[src/rtl/piso_tx_pkg.sv]
// Shared definitions for the parallel-in/serial-out transmitter:
// FSM state encoding, default word width and counter sizing helper.
package piso_tx_pkg;

  typedef enum logic {
    IDLE  = 1'b0,
    SHIFT = 1'b1
  } state_t;

  localparam int unsigned DEFAULT_WIDTH = 8;

  // Bit-counter width: ceil(log2(w)), never narrower than one bit.
  function automatic int unsigned cnt_bits(input int unsigned w);
    return (w > 1) ? $clog2(w) : 1;
  endfunction

endpackage

[src/rtl/piso_tx.sv]
// Parallel-in/serial-out transmitter with valid/ready intake, MSB-first
// registered serial output and a FRAME qualifier; back-to-back words without gaps.
module piso_tx
  import piso_tx_pkg::*;
#(
  parameter int unsigned WIDTH = DEFAULT_WIDTH
) (
  input  logic             CLK,
  input  logic             RESETN,
  input  logic [WIDTH-1:0] I,
  input  logic             VALID,
  output logic             READY,
  output logic             O,
  output logic             FRAME
);

  localparam int unsigned CW = cnt_bits(WIDTH);

  state_t         state, state_nxt;
  logic [CW-1:0]  cnt, cnt_nxt;
  logic [WIDTH-1:0] sr, sr_nxt;
  logic           o_nxt;
  logic           frame_nxt;
  logic           last_bit;
  logic           accept;

  // READY comes from registered state only: idle, or the cycle carrying the last bit.
  assign last_bit = (state == SHIFT) && (cnt == CW'(WIDTH - 1));
  assign READY    = (state == IDLE) || last_bit;
  assign accept   = VALID && READY;

  always_comb begin
    state_nxt = state;
    cnt_nxt   = cnt;
    sr_nxt    = sr;
    o_nxt     = O;
    frame_nxt = FRAME;
    if (accept) begin
      // MSB goes straight to O; the remaining bits wait in sr, left-aligned.
      state_nxt = SHIFT;
      cnt_nxt   = '0;
      sr_nxt    = {I[WIDTH-2:0], 1'b0};
      o_nxt     = I[WIDTH-1];
      frame_nxt = 1'b1;
    end else if (last_bit) begin
      state_nxt = IDLE;
      cnt_nxt   = '0;
      sr_nxt    = '0;
      o_nxt     = 1'b0;
      frame_nxt = 1'b0;
    end else if (state == SHIFT) begin
      cnt_nxt   = cnt + CW'(1);
      o_nxt     = sr[WIDTH-1];
      sr_nxt    = {sr[WIDTH-2:0], 1'b0};
    end
  end

  always_ff @(posedge CLK) begin
    if (!RESETN) begin
      state <= IDLE;
      cnt   <= '0;
      sr    <= '0;
      O     <= 1'b0;
      FRAME <= 1'b0;
    end else begin
      state <= state_nxt;
      cnt   <= cnt_nxt;
      sr    <= sr_nxt;
      O     <= o_nxt;
      FRAME <= frame_nxt;
    end
  end

endmodule

[config.mk]
export PLATFORM = ihp-sg13g2
export DESIGN_NAME = piso_tx
export DESIGN_NICKNAME = d
export VERILOG_FILES = /design/src/rtl/piso_tx_pkg.sv /design/src/rtl/piso_tx.sv
export SDC_FILE = /design/constraint.sdc
export NUM_CORES = 1
export LEC_CHECK = 0
export BUFFER_PORTS_ARGS = -buffer_cell sg13g2_buf_2
export CAP_MARGIN = 20
export CELL_PAD_IN_SITES_DETAIL_PLACEMENT = 0
export CELL_PAD_IN_SITES_GLOBAL_PLACEMENT = 1
export CORE_AREA = 18 18 81 84
export CTS_BUF_LIST = sg13g2_buf_8
export DETAILED_ROUTE_END_ITERATION = 10
export DIE_AREA = 0 0 99 102
export GPL_TIMING_DRIVEN = 0
export PLACE_DENSITY_LB_ADDON = 0.1
export SLEW_MARGIN = 20
export SYNTH_ARGS = -nofsm -noshare
export SYNTH_HDL_FRONTEND = slang
export SYNTH_SLANG_ARGS = --single-unit
[constraint.sdc]
create_clock -name CLK -period 1.25 [get_ports CLK]
set_input_delay 0.25 -clock CLK [delete_from_list [all_inputs] [get_ports CLK]]
set_output_delay 0.25 -clock CLK [all_outputs]
set_load 0.05 [all_outputs]
Word-level counts from Yosys, hierarchy flattened

Cells that the tools add are included.

Input port bits: 11
Bits in registers: 12

Multiplexer cells: 8
Reduce and logical (&&, ||, !) cells: 6
$add $sub $neg: 1
Bitwise logic cells: 2
Eq/ne operators: 1

Operators with widths:

| cell                  | number |
|---|---|
| $mux W8               | 3 |
| $mux W1               | 5 |
| $add A3 B1 Y3 const B | 1 |
| $eq A3 B3 Y1 const B  | 1 |
| $reduce_bool A3 Y1    | 1 |
| $reduce_or A3 Y1      | 1 |
| $logic_and A1 B1 Y1   | 2 |
| $not A1 Y1            | 2 |
| $reduce_bool A2 Y1    | 1 |
| $logic_or A1 B1 Y1    | 1 |

Logic depth before layout (Yosys ltp)

Gate-level depths: netlist (run 1).

Word-level depth: 5
Gate-level depth with buffers: 4
Mapped depth without buffers: 3

Worst setup path before layout (run 1)

OpenSTA, ideal clock, no wires.

Path kind: flip-flop to output port
Start: register state
End: output port READY
Required time: 1.000 ns
Path buffers: 1
Setup slack: 0.290 ns
Arrival: 0.710 ns
Stages on the path, launching flop included: 3
Cells stage by stage: dfrbpq_1 -> buf_2 -> nand2b_2

Cells in the longest elaborated chain, start to end: 2

Ends and longest elaborated chain:

| element                                                  | line                         | RTL |
|---|---|---|
| start: declaration                                       | piso_tx.sv:19                | `state_t state, state_nxt;` |
| start signal: assignment                                 | piso_tx.sv:66                | `state <= state_nxt;` |
| $logic_and A1 B1 Y1 / $not A1 Y1 (equally long branches) | piso_tx.sv:28, piso_tx.sv:29 |  |
| $logic_or A1 B1 Y1 *                                     | piso_tx.sv:29                | `assign READY = (state == IDLE) \|\| last_bit;` |
| end: declaration                                         | piso_tx.sv:12                | `output logic READY,` |

Every way passes the cells marked *; elsewhere a longest branch is shown, timed or not.

Worst setup path after layout (run 1)

Start: register cnt[0]
End: output port READY

Cells in the longest elaborated chain, start to end: 3

Ends and longest elaborated chain:

| element                  | line          | RTL |
|---|---|---|
| start: declaration       | piso_tx.sv:20 | `logic [CW-1:0] cnt, cnt_nxt;` |
| start signal: assignment | piso_tx.sv:67 | `cnt <= cnt_nxt;` |
| $eq A3 B3 Y1             | piso_tx.sv:28 | `assign last_bit = (state == SHIFT) && (cnt == CW'(WIDTH - 1));` |
| $logic_and A1 B1 Y1      | piso_tx.sv:28 |  |
| $logic_or A1 B1 Y1       | piso_tx.sv:29 |  |

No other way between the ends.

==> flow_metrics.py, run 1 <==
metrics = {
    "logic_synthesis": {
        "yosysUniqueCellTypes": 21,
        "yosysSeqAreaShare_pct": 46.69,
        "syn_inst": 78,
        "netlist_area_um2": 1259,
        "ys_ff_latch": 12,
        "yosys_warnings": 1,
        "syn_area_per_cell_um2": 16.14,
    },
    "worst_setup_path": {
        "arrival_ps": 930,
        "cp-start-kind": "flop",
        "crit_family": "buffers and inverters",
        "worstPathRequired_ps": 1000,
        "slowest_stage": "dfrbpq_2",
        "worst-setup-path-type": "flop to output port",
        "cp_max_fo": 8,
        "critical_path.max_stage_delay_ps": 220,
        "worst-path-buf-inv": 3,
        "end_kind": "output port",
        "crit_chain": "and3_1 -> buf_8 -> buf_2 -> nand2b_2 -> buf_4",
    },
    "sta": {
        "fmaxAchievable_ghz": 0.8465,
        "clock_skew_ps": 0.4101,
        "setup_tns_ps": 0,
        "finalHoldViolCount": 0,
        "setup_viol": 0,
        "slew_viol_final": 0,
        "slew_headroom_pct": 93.07,
        "finalCritPeriodShare_pct": 94.51,
        "worstMarginPinSlew_ps": 173.7,
        "layout_min_cycle_time_ps": 1181,
        "rsz0062_at_grt": "no",
        "drv_fanout": 0,
    },
    "die": {
        "start_util_pct": 31.40,
        "row_count": 17,
        "core-area_um2": 4010,
        "n_tap_cell": 0,
        "die_area_um2": 10100,
        "die_h_um": 102,
        "fp.dieW_um": 99,
        "ios": 14,
    },
    "final_layout": {
        "final_cells": 110,
        "diodes": 0,
        "syn_to_final_growth_pct": 25.22,
        "layout.nets": 123,
        "final_area_um2": 1577,
        "drive_gt1_share_pct": 24.55,
        "utilization_pct": 39.32,
    },
    "clocking": {
        "post-cts-setup-buffers": 0,
        "cts_root_buffer": "buf_8",
        "clock-sinks": 12,
        "cts_buffers": 3,
        "cts_tree": "built",
        "htree_levels": 1,
        "worstSkewPairLatency_ps": 130,
        "clkTransAtPathRegs_ps": 30,
        "cts_resized": 3,
        "clockBufferDepth": 2,
        "cts.hold.buffers_added": 0,
    },
    "route": {
        "ant_nets": 0,
        "vias_per_cell": 5.264,
        "route.detailed.wl_per_inst_um": 21.45,
        "drt-initial-drc-count": 31,
        "wirelength_um": 2359,
        "drt-metal2-wl_um": 1270,
        "drc": 0,
        "wl_metal4_um": 23,
        "drtPass1Iterations": 4,
        "num_vias": 579,
        "route.metal3.wl_um": 1066,
    },
    "pwr": {
        "pwr-share-comb_pct": 11.6,
        "p_seq_share_pct": 59.7,
        "power_density_nw_per_um2": 602.0,
        "p_sw_w": 0.0001672,
        "p_leak_nw": 155.9,
        "ir_drop_mv": 2.782,
        "clockPowerShare_pct": 28.6,
        "internal_power_w": 0.0007817,
        "sw_frac_of_total_pct": 17.62,
    },
    "placed_design": {
        "portBuffers": 13,
        "post-dp-hpwl_um": 1800,
        "placedCellCount": 107,
        "placed_area_um2": 1493,
        "place.gp.congestion": 0.4728,
    },
    "global_route": {
        "grt_pass1_vias": 634,
        "grt_use_total_pct": 3.588,
        "grt_pass1_wl_um": 3772,
        "grt_max_degree": 9,
        "grt-ovfl-total": 0,
        "antenna_found_initial": 0,
    },
    "outcome": {
        "run_status": "finished, final reports clean",
    },
    "min_path": {
        "hold_path_class": "flop to flop",
    },
    "run": {
        "maxCapViolCount": 0,
    },
}
[cell usage in the layout, fill, tap and decap left out, drive strengths merged]
cell type	n
a21oi	4
a22oi	1
and2	1
and3	8
buf	26
dfrbpq	12
inv	3
mux2	1
nand2	1
nand2b	10
nand3	5
nand4	1
nor2	1
o21ai	21
or2	2
tiehi	12
xor2	1
[path summary, 6_finish.rpt]
kind	startpoint	to	slack, ps	cells past startpoint
worst min register to register	cnt[2]	cnt[2]	330	2
worst max-delay path	cnt[0]	READY	70	5
worst max register to register	cnt[0]	state	400	5
worst min-delay path	cnt[2]	cnt[2]	330	2
[sequential cells by signal (all words and copies together) (netlist names)]
| register | flops |
|---|---|
| sr | 7 |
| cnt | 3 |
| state | 1 |
| O | 1 |
[tightest hold or removal path: cells and delay by family (launching register included)]
family             cells  cell delay (ps)
DFF                    1              200
and+or+nand+nor        1               50
AOI/OAI and AO/OA      1               50
[synth_stat cells (all sizes together)]
| master | number | area [um^2] |
|---|---|---|
| a21oi | 4 | 41.73 |
| a22oi | 1 | 10.85 |
| and2 | 1 | 9.072 |
| and3 | 8 | 101.6 |
| buf | 5 | 76.20 |
| dfrbpq | 12 | 587.9 |
| inv | 3 | 16.33 |
| mux2 | 1 | 18.14 |
| nand2 | 1 | 7.258 |
| nand2b | 10 | 96.16 |
| nand3 | 5 | 45.36 |
| nand4 | 1 | 10.89 |
| nor2 | 1 | 7.258 |
| o21ai | 21 | 190.5 |
| or2 | 2 | 18.14 |
| tiehi | 1 | 7.258 |
| xor2 | 1 | 14.52 |
[power groups by stage]
stage                     Combinational [W]  Clock [W]  Sequential [W]
after floorplan                   0.0000665          0        0.000576
after global placement             0.000106          0        0.000570
after detailed placement           0.000110          0        0.000570
after CTS                          0.000111   0.000280        0.000567
after global routing               0.000122   0.000296        0.000570
final                              0.000111   0.000272        0.000567
[logic make-up (layout without fill, tap and decap cells)]
logic type,after synthesis,count (layout),synth area share (%)
other,1,12,0.5764
AND/OR/NAND/NOR,29,29,23.49
multiplexers,1,1,1.441
XOR/XNOR,1,1,1.153
buffers and inverters,8,29,7.349
flip-flops,12,12,46.69
AO/OA/AOI/OAI,26,26,19.31
[layer usage]
| layer | track usage [%] | vias up | share of wire, % |
|---|---|---|---|
| Metal4 | 0 | 0 | 0.97 |
| Metal2 | 9.168 | 240 | 54 |
| Metal3 | 5.537 | 4 | 45 |
| Metal5 | 0 | - | 0 |
| Metal1 | - | 335 | - |
[layout make-up]
class                   count  area (um^2)
multi-input cells          57        571.5
inverters                   3        16.33
fillers                   279         2433
plain buffers               5        76.20
repair buffers             18        163.3
flip-flops and latches     12        591.5
clock buffers               3        70.76
tie cells                  12        87.09
[per-stage QoR]
step           setup slack [ps]  hold WS, ps  total power (W)
5_1_grt                   1.971        345.2        0.0009881
3_3_place_gp              287.6        317.7        0.0006758
6_report                  68.67        331.2        0.0009491
2_1_floorplan             289.7        293.6        0.0006424
4_1_cts                   15.25        332.7        0.0009579
3_5_place_dp              56.34        319.6        0.0006800
(Power assumes the default switching activity.)
==> inputs of run 2 (changes only) <==
--- a/config.mk
+++ b/config.mk
@@ -13,8 +13,9 @@
 export CTS_BUF_LIST = sg13g2_buf_8
 export DETAILED_ROUTE_END_ITERATION = 10
 export DIE_AREA = 0 0 99 102
-export GPL_TIMING_DRIVEN = 0
-export PLACE_DENSITY_LB_ADDON = 0.1
+export GPL_TIMING_DRIVEN = 1
+export PLACE_DENSITY = 0.61
+export SETUP_SLACK_MARGIN = 0.2
 export SLEW_MARGIN = 20
 export SYNTH_ARGS = -nofsm -noshare
 export SYNTH_HDL_FRONTEND = slang
==> flow_metrics.py, run 2 (same netlist as run 1, synthesis figures left out) <==
metrics = {
    "outcome": {
        "run_status": "finished, final reports clean",
    },
    "worst_setup_path": {
        "ff2ff_setup_slack_ps": 360,
        "timing.rr.start": "state",
        "timing.rr.end": "sr[3]",
        "arrival_ps": 710,
        "end_kind": "output port",
        "cp_max_fo": 6,
        "reg2reg_depth": 4,
        "worst-setup-path-type": "flop to output port",
        "slowest_stage": "dfrbpq_2",
        "cp-start-kind": "flop",
        "worstPathRequired_ps": 1000,
        "crit_chain": "and3_1 -> nand2b_2 -> buf_2",
        "worst-path-buf-inv": 1,
        "crit_family": "simple AND/OR/NAND/NOR gates",
        "critical_path.max_stage_delay_ps": 210,
    },
    "die": {
        "die_h_um": 102,
        "row_count": 17,
        "ios": 14,
        "start_util_pct": 31.40,
        "fp.dieW_um": 99,
        "n_tap_cell": 0,
        "core-area_um2": 4010,
        "die_area_um2": 10100,
    },
    "min_path": {
        "worstHoldPathCells": 2,
        "worst_hold_path.endpoint": "cnt[2]",
        "hold_path_class": "flop to flop",
        "min_from": "cnt[2]",
    },
    "run": {
        "maxCapViolCount": 0,
    },
    "sta": {
        "rsz0062_at_grt": "no",
        "fmaxAchievable_ghz": 1.038,
        "setup_viol": 0,
        "setup_tns_ps": 0,
        "finalHoldViolCount": 0,
        "slew_viol_final": 0,
        "layout_min_cycle_time_ps": 963.4,
        "finalCritPeriodShare_pct": 77.07,
        "drv_fanout": 0,
        "worstMarginPinSlew_ps": 181.2,
        "clock_skew_ps": 0.9302,
        "slew_headroom_pct": 92.77,
    },
    "pwr": {
        "p_sw_w": 0.0001653,
        "power_density_nw_per_um2": 624.6,
        "p_leak_nw": 160.6,
        "p_seq_share_pct": 60.4,
        "sw_frac_of_total_pct": 17.57,
        "ir_drop_mv": 6.594,
        "pwr-share-comb_pct": 10.8,
        "clockPowerShare_pct": 28.8,
        "internal_power_w": 0.0007751,
    },
    "clocking": {
        "cts.hold.buffers_added": 0,
        "clock-sinks": 12,
        "clkTransAtPathRegs_ps": 30,
        "htree_levels": 1,
        "cts_tree": "built",
        "cts_buffers": 3,
        "cts_root_buffer": "buf_8",
        "worstSkewPairLatency_ps": 130,
        "post-cts-setup-buffers": 0,
        "clockBufferDepth": 2,
    },
    "route": {
        "num_vias": 577,
        "wirelength_um": 2249,
        "drt-initial-drc-count": 39,
        "ant_nets": 0,
        "drtPass1Iterations": 4,
        "drc": 0,
        "vias_per_cell": 5.393,
        "route.detailed.wl_per_inst_um": 21.02,
    },
    "final_layout": {
        "drive_gt1_share_pct": 18.69,
        "largest_reg_flops": 7,
        "layout_common_cells": "o21ai_1, buf_2, tiehi",
        "diodes": 0,
        "layout.nets": 120,
        "final_area_um2": 1506,
        "top_register": "sr",
        "final_common_cell": "o21ai_1",
        "reg.largest.list": "sr x7, cnt x3",
        "syn_to_final_growth_pct": 19.60,
    },
    "global_route": {
        "antenna_found_initial": 0,
        "grt_pass1_wl_um": 3578,
        "grt_max_degree": 9,
        "grt-ovfl-total": 0,
        "grt_pass1_vias": 604,
        "grt_use_total_pct": 3.379,
    },
    "placed_design": {
        "place.gp.congestion": 0.4562,
        "post-dp-hpwl_um": 1772,
        "portBuffers": 13,
        "placed_area_um2": 1432,
    },
}
run 2: changes by cell type in the layout (fill, tap and decap cells not counted):
cell	delta
buf_1	+4
buf_4	-4
buf_2	-2
buf_8	-1
run 2: routing by layer:
layer	up-vias	track usage (%)	routed length, um
Metal1	328	-	-
Metal4	0	0	18
Metal5	-	0	0
Metal3	7	4.719	929
Metal2	242	9.262	1302
run 2: worst min-delay path: stages, from the launching register on:
cell      delay [ps]
dfrbpq_1         200
nand3_1           50
a21oi_1           50
run 2: worst max path at each step:
stage / from / endpoint / slack (ps) / cells past startpoint
CTS: cnt[0] / READY / 240 / 3
detailed placement: VALID / sr[5] / 360 / 5
global route: cnt[2] / READY / 230 / 3
floorplan: state / READY / 290 / 2
global placement: VALID / sr[4] / 350 / 5
finish: cnt[0] / READY / 290 / 3
run 2: power by group through the flow:
stage	Combinational [W]	Clock, W	Sequential (W)
detailed placement	0.000101	0	0.000571
CTS	0.000101	0.000281	0.000567
global placement	0.000102	0	0.000572
floorplan	0.0000665	0	0.000576
global route	0.000113	0.000293	0.000571
finish	0.000102	0.000271	0.000568
run 2: cell type report:
| class | count | area, um^2 |
|---|---|---|
| Multi-Input combinational cell | 57 | 571.5 |
| Inverter | 3 | 16.33 |
| Fill cell | 271 | 2504 |
| Clock buffer | 3 | 70.76 |
| Timing Repair Buffer | 20 | 168.7 |
| Tie cell | 12 | 87.09 |
| Sequential cell | 12 | 591.5 |
run 2: timing repair:
action,in CTS,in global routing
gates resized for setup,0,2
hold endpoints to repair,0,0
setup endpoints to repair,0,1
run 2: through the flow:
stage | utilization, % | power, W | setup WS, ps | hold slack (ps) | std cells
after global routing | 37.56 | 0.0009761 | 230.3 | 371.9 | 107
after detailed placement | 35.70 | 0.0006723 | 358.7 | 339.6 | 104
after CTS | 37.47 | 0.0009488 | 236.0 | 347.4 | 107
after global placement | 35.70 | 0.0006734 | 350.0 | 320.0 | 104
final | 37.56 | 0.0009405 | 286.6 | 339.4 | 107
after floorplan | - | 0.0006424 | 289.7 | 293.6 | 89
==> inputs of run 3 (changes only) <==
--- a/config.mk
+++ b/config.mk
@@ -14,7 +14,7 @@
 export DETAILED_ROUTE_END_ITERATION = 10
 export DIE_AREA = 0 0 99 102
 export GPL_TIMING_DRIVEN = 1
-export PLACE_DENSITY = 0.61
+export PLACE_DENSITY = 0.63
 export SETUP_SLACK_MARGIN = 0.2
 export SLEW_MARGIN = 20
 export SYNTH_ARGS = -nofsm -noshare
==> constraint.sdc (replaced) <==
create_clock -name CLK -period 0.8 [get_ports CLK]
set_input_delay 0.16 -clock CLK [delete_from_list [all_inputs] [get_ports CLK]]
set_output_delay 0.16 -clock CLK [all_outputs]
set_load 0.05 [all_outputs]
==> flow_metrics.py, run 3 (same netlist as run 1, synthesis figures left out) <==
metrics = {
    "clocking": {
        "htree_levels": 1,
        "clkTransAtPathRegs_ps": 30,
        "clockBufferDepth": 2,
        "cts_buffers": 3,
        "clock-sinks": 12,
        "worstSkewPairLatency_ps": 130,
        "cts.hold.buffers_added": 0,
        "cts_tree": "built",
        "cts_root_buffer": "buf_8",
    },
    "sta": {
        "finalHoldViolCount": 0,
        "fmaxAchievable_ghz": 1.228,
        "clock_skew_ps": 1.001,
        "fin_ws_ps": -14.14,
        "rsz0062_at_grt": "yes",
        "drv_fanout": 0,
        "setup_viol": 2,
        "hold_ws_ps": 269.9,
        "slew_headroom_pct": 94.37,
        "finalCritPeriodShare_pct": 101.8,
        "worstMarginPinSlew_ps": 141.3,
        "layout_min_cycle_time_ps": 814.1,
        "slew_viol_final": 0,
    },
    "final_layout": {
        "fillers": 266,
        "top_register": "sr",
        "diodes": 0,
        "drive_gt1_share_pct": 29.51,
        "syn_to_final_growth_pct": 41.07,
        "final_common_cell": "o21ai_1",
        "reg.largest.list": "sr x7, cnt x3",
        "layout.nets": 134,
        "largest_reg_flops": 7,
        "layout_common_cells": "o21ai_1, buf_2, tiehi, buf_8, buf_1",
    },
    "die": {
        "row_count": 17,
        "start_util_pct": 31.40,
        "core-area_um2": 4010,
        "n_tap_cell": 0,
        "fp.dieW_um": 99,
        "ios": 14,
        "die_h_um": 102,
        "die_area_um2": 10100,
    },
    "global_route": {
        "grt-ovfl-total": 0,
        "grt_max_degree": 9,
        "grt_pass1_wl_um": 3988,
        "antenna_found_initial": 0,
        "grt_use_total_pct": 3.723,
        "grt_pass1_vias": 665,
    },
    "route": {
        "drtPass1Iterations": 4,
        "route.detailed.wl_per_inst_um": 20.51,
        "vias_per_cell": 5.262,
        "drt-initial-drc-count": 33,
        "num_vias": 642,
        "wirelength_um": 2502,
        "ant_nets": 0,
        "drc": 0,
    },
    "pwr": {
        "finalPower_w": 0.001539,
        "p_leak_nw": 149.3,
        "power_density_nw_per_um2": 866.2,
        "ir_drop_mv": 4.256,
    },
    "worst_setup_path": {
        "cp-start-kind": "flop",
        "end_kind": "output port",
        "worstPathRequired_ps": 640,
        "arrival_ps": 650,
        "worst-setup-path-type": "flop to output port",
        "cp_max_fo": 2,
    },
    "min_path": {
        "hold_path_class": "primary input to flop",
    },
    "placed_design": {
        "place.gp.congestion": 0.4673,
        "post-dp-hpwl_um": 1784,
        "portBuffers": 13,
    },
    "outcome": {
        "run_status": "finished, violations left",
        "violations": "negative setup slack",
    },
    "run": {
        "maxCapViolCount": 0,
    },
}
-- run 3: cell types whose count changed in the layout (fill, tap and decap cells not counted), moves of 3 or more --
cell      delta
buf_8        +9
buf_1        +3
dfrbpq_1     -3
dfrbpq_2     +3
-- run 3: critical path, cell delays in order (launching register included) --
cell and delay (ps):
dfrbpq_2 200, and3_2 140, nand2b_2 100, buf_8 90
-- run 3: per-stage QoR --
stage | TNS (ps) | setup slack, ps | area [um^2] | util (%) | instances
after floorplan | 0 | 25.35 | 1361 | - | 89
after global placement | 0 | 29.48 | 1462 | 36.47 | 107
after detailed placement | 0 | 22.19 | 1462 | 36.47 | 107
after CTS | -9.238 | -9.238 | 1664 | 41.49 | 116
after global routing | -202.8 | -53.29 | 1776 | 44.30 | 122
final | -18.42 | -14.14 | 1776 | 44.30 | 122
-- run 3: routing by layer --
layer | up-vias | GRT usage, % | part of all wire, % | wire [um]
Metal4 | 0 | 0 | 2.1 | 52
Metal5 | - | 0 | 0 | 0
Metal3 | 8 | 5.648 | 44 | 1103
Metal2 | 278 | 9.638 | 54 | 1347
Metal1 | 356 | - | - | -
-- run 3: power breakdown --
| part | internal (W) | switching (W) | total, W |
|---|---|---|---|
| combinational | 0.000103 | 0.0000994 | 0.000203 |
| sequential | 0.000870 | 0.0000198 | 0.000890 |
| clock | 0.000281 | 0.000165 | 0.000446 |
| total | 0.00125 | 0.000284 | 0.00154 |
-- run 3: path summary, 6_finish.rpt --
path,slack (ps),start,end,cells past startpoint
setup / recovery,-10,cnt[1],READY,3
hold / removal,270,I[3],sr[4],4
setup reg to reg,0,cnt[1],sr[1],6
hold reg to reg,360,sr[4],sr[4],2
-- run 3: what timing repair did --
| item | 4_1_cts | 5_1_grt |
|---|---|---|
| pin swaps | 1 | 9 |
| setup buffers | 5 | 6 |
| gates resized for setup | 14 | 10 |
| endpoints found under the setup margin | 15 | 15 |
-- run 3: final cells by class --
type                       count  area [um^2]  area share, %
tie                           12        87.09          4.903
clock buffer                   3        70.76          3.984
sequential                    12        596.9          33.61
clock inverter                 1        5.443         0.3064
inverter                       3        18.14          1.021
timing repair buffer          34        426.4          24.00
multi-input combinational     57        571.5          32.18
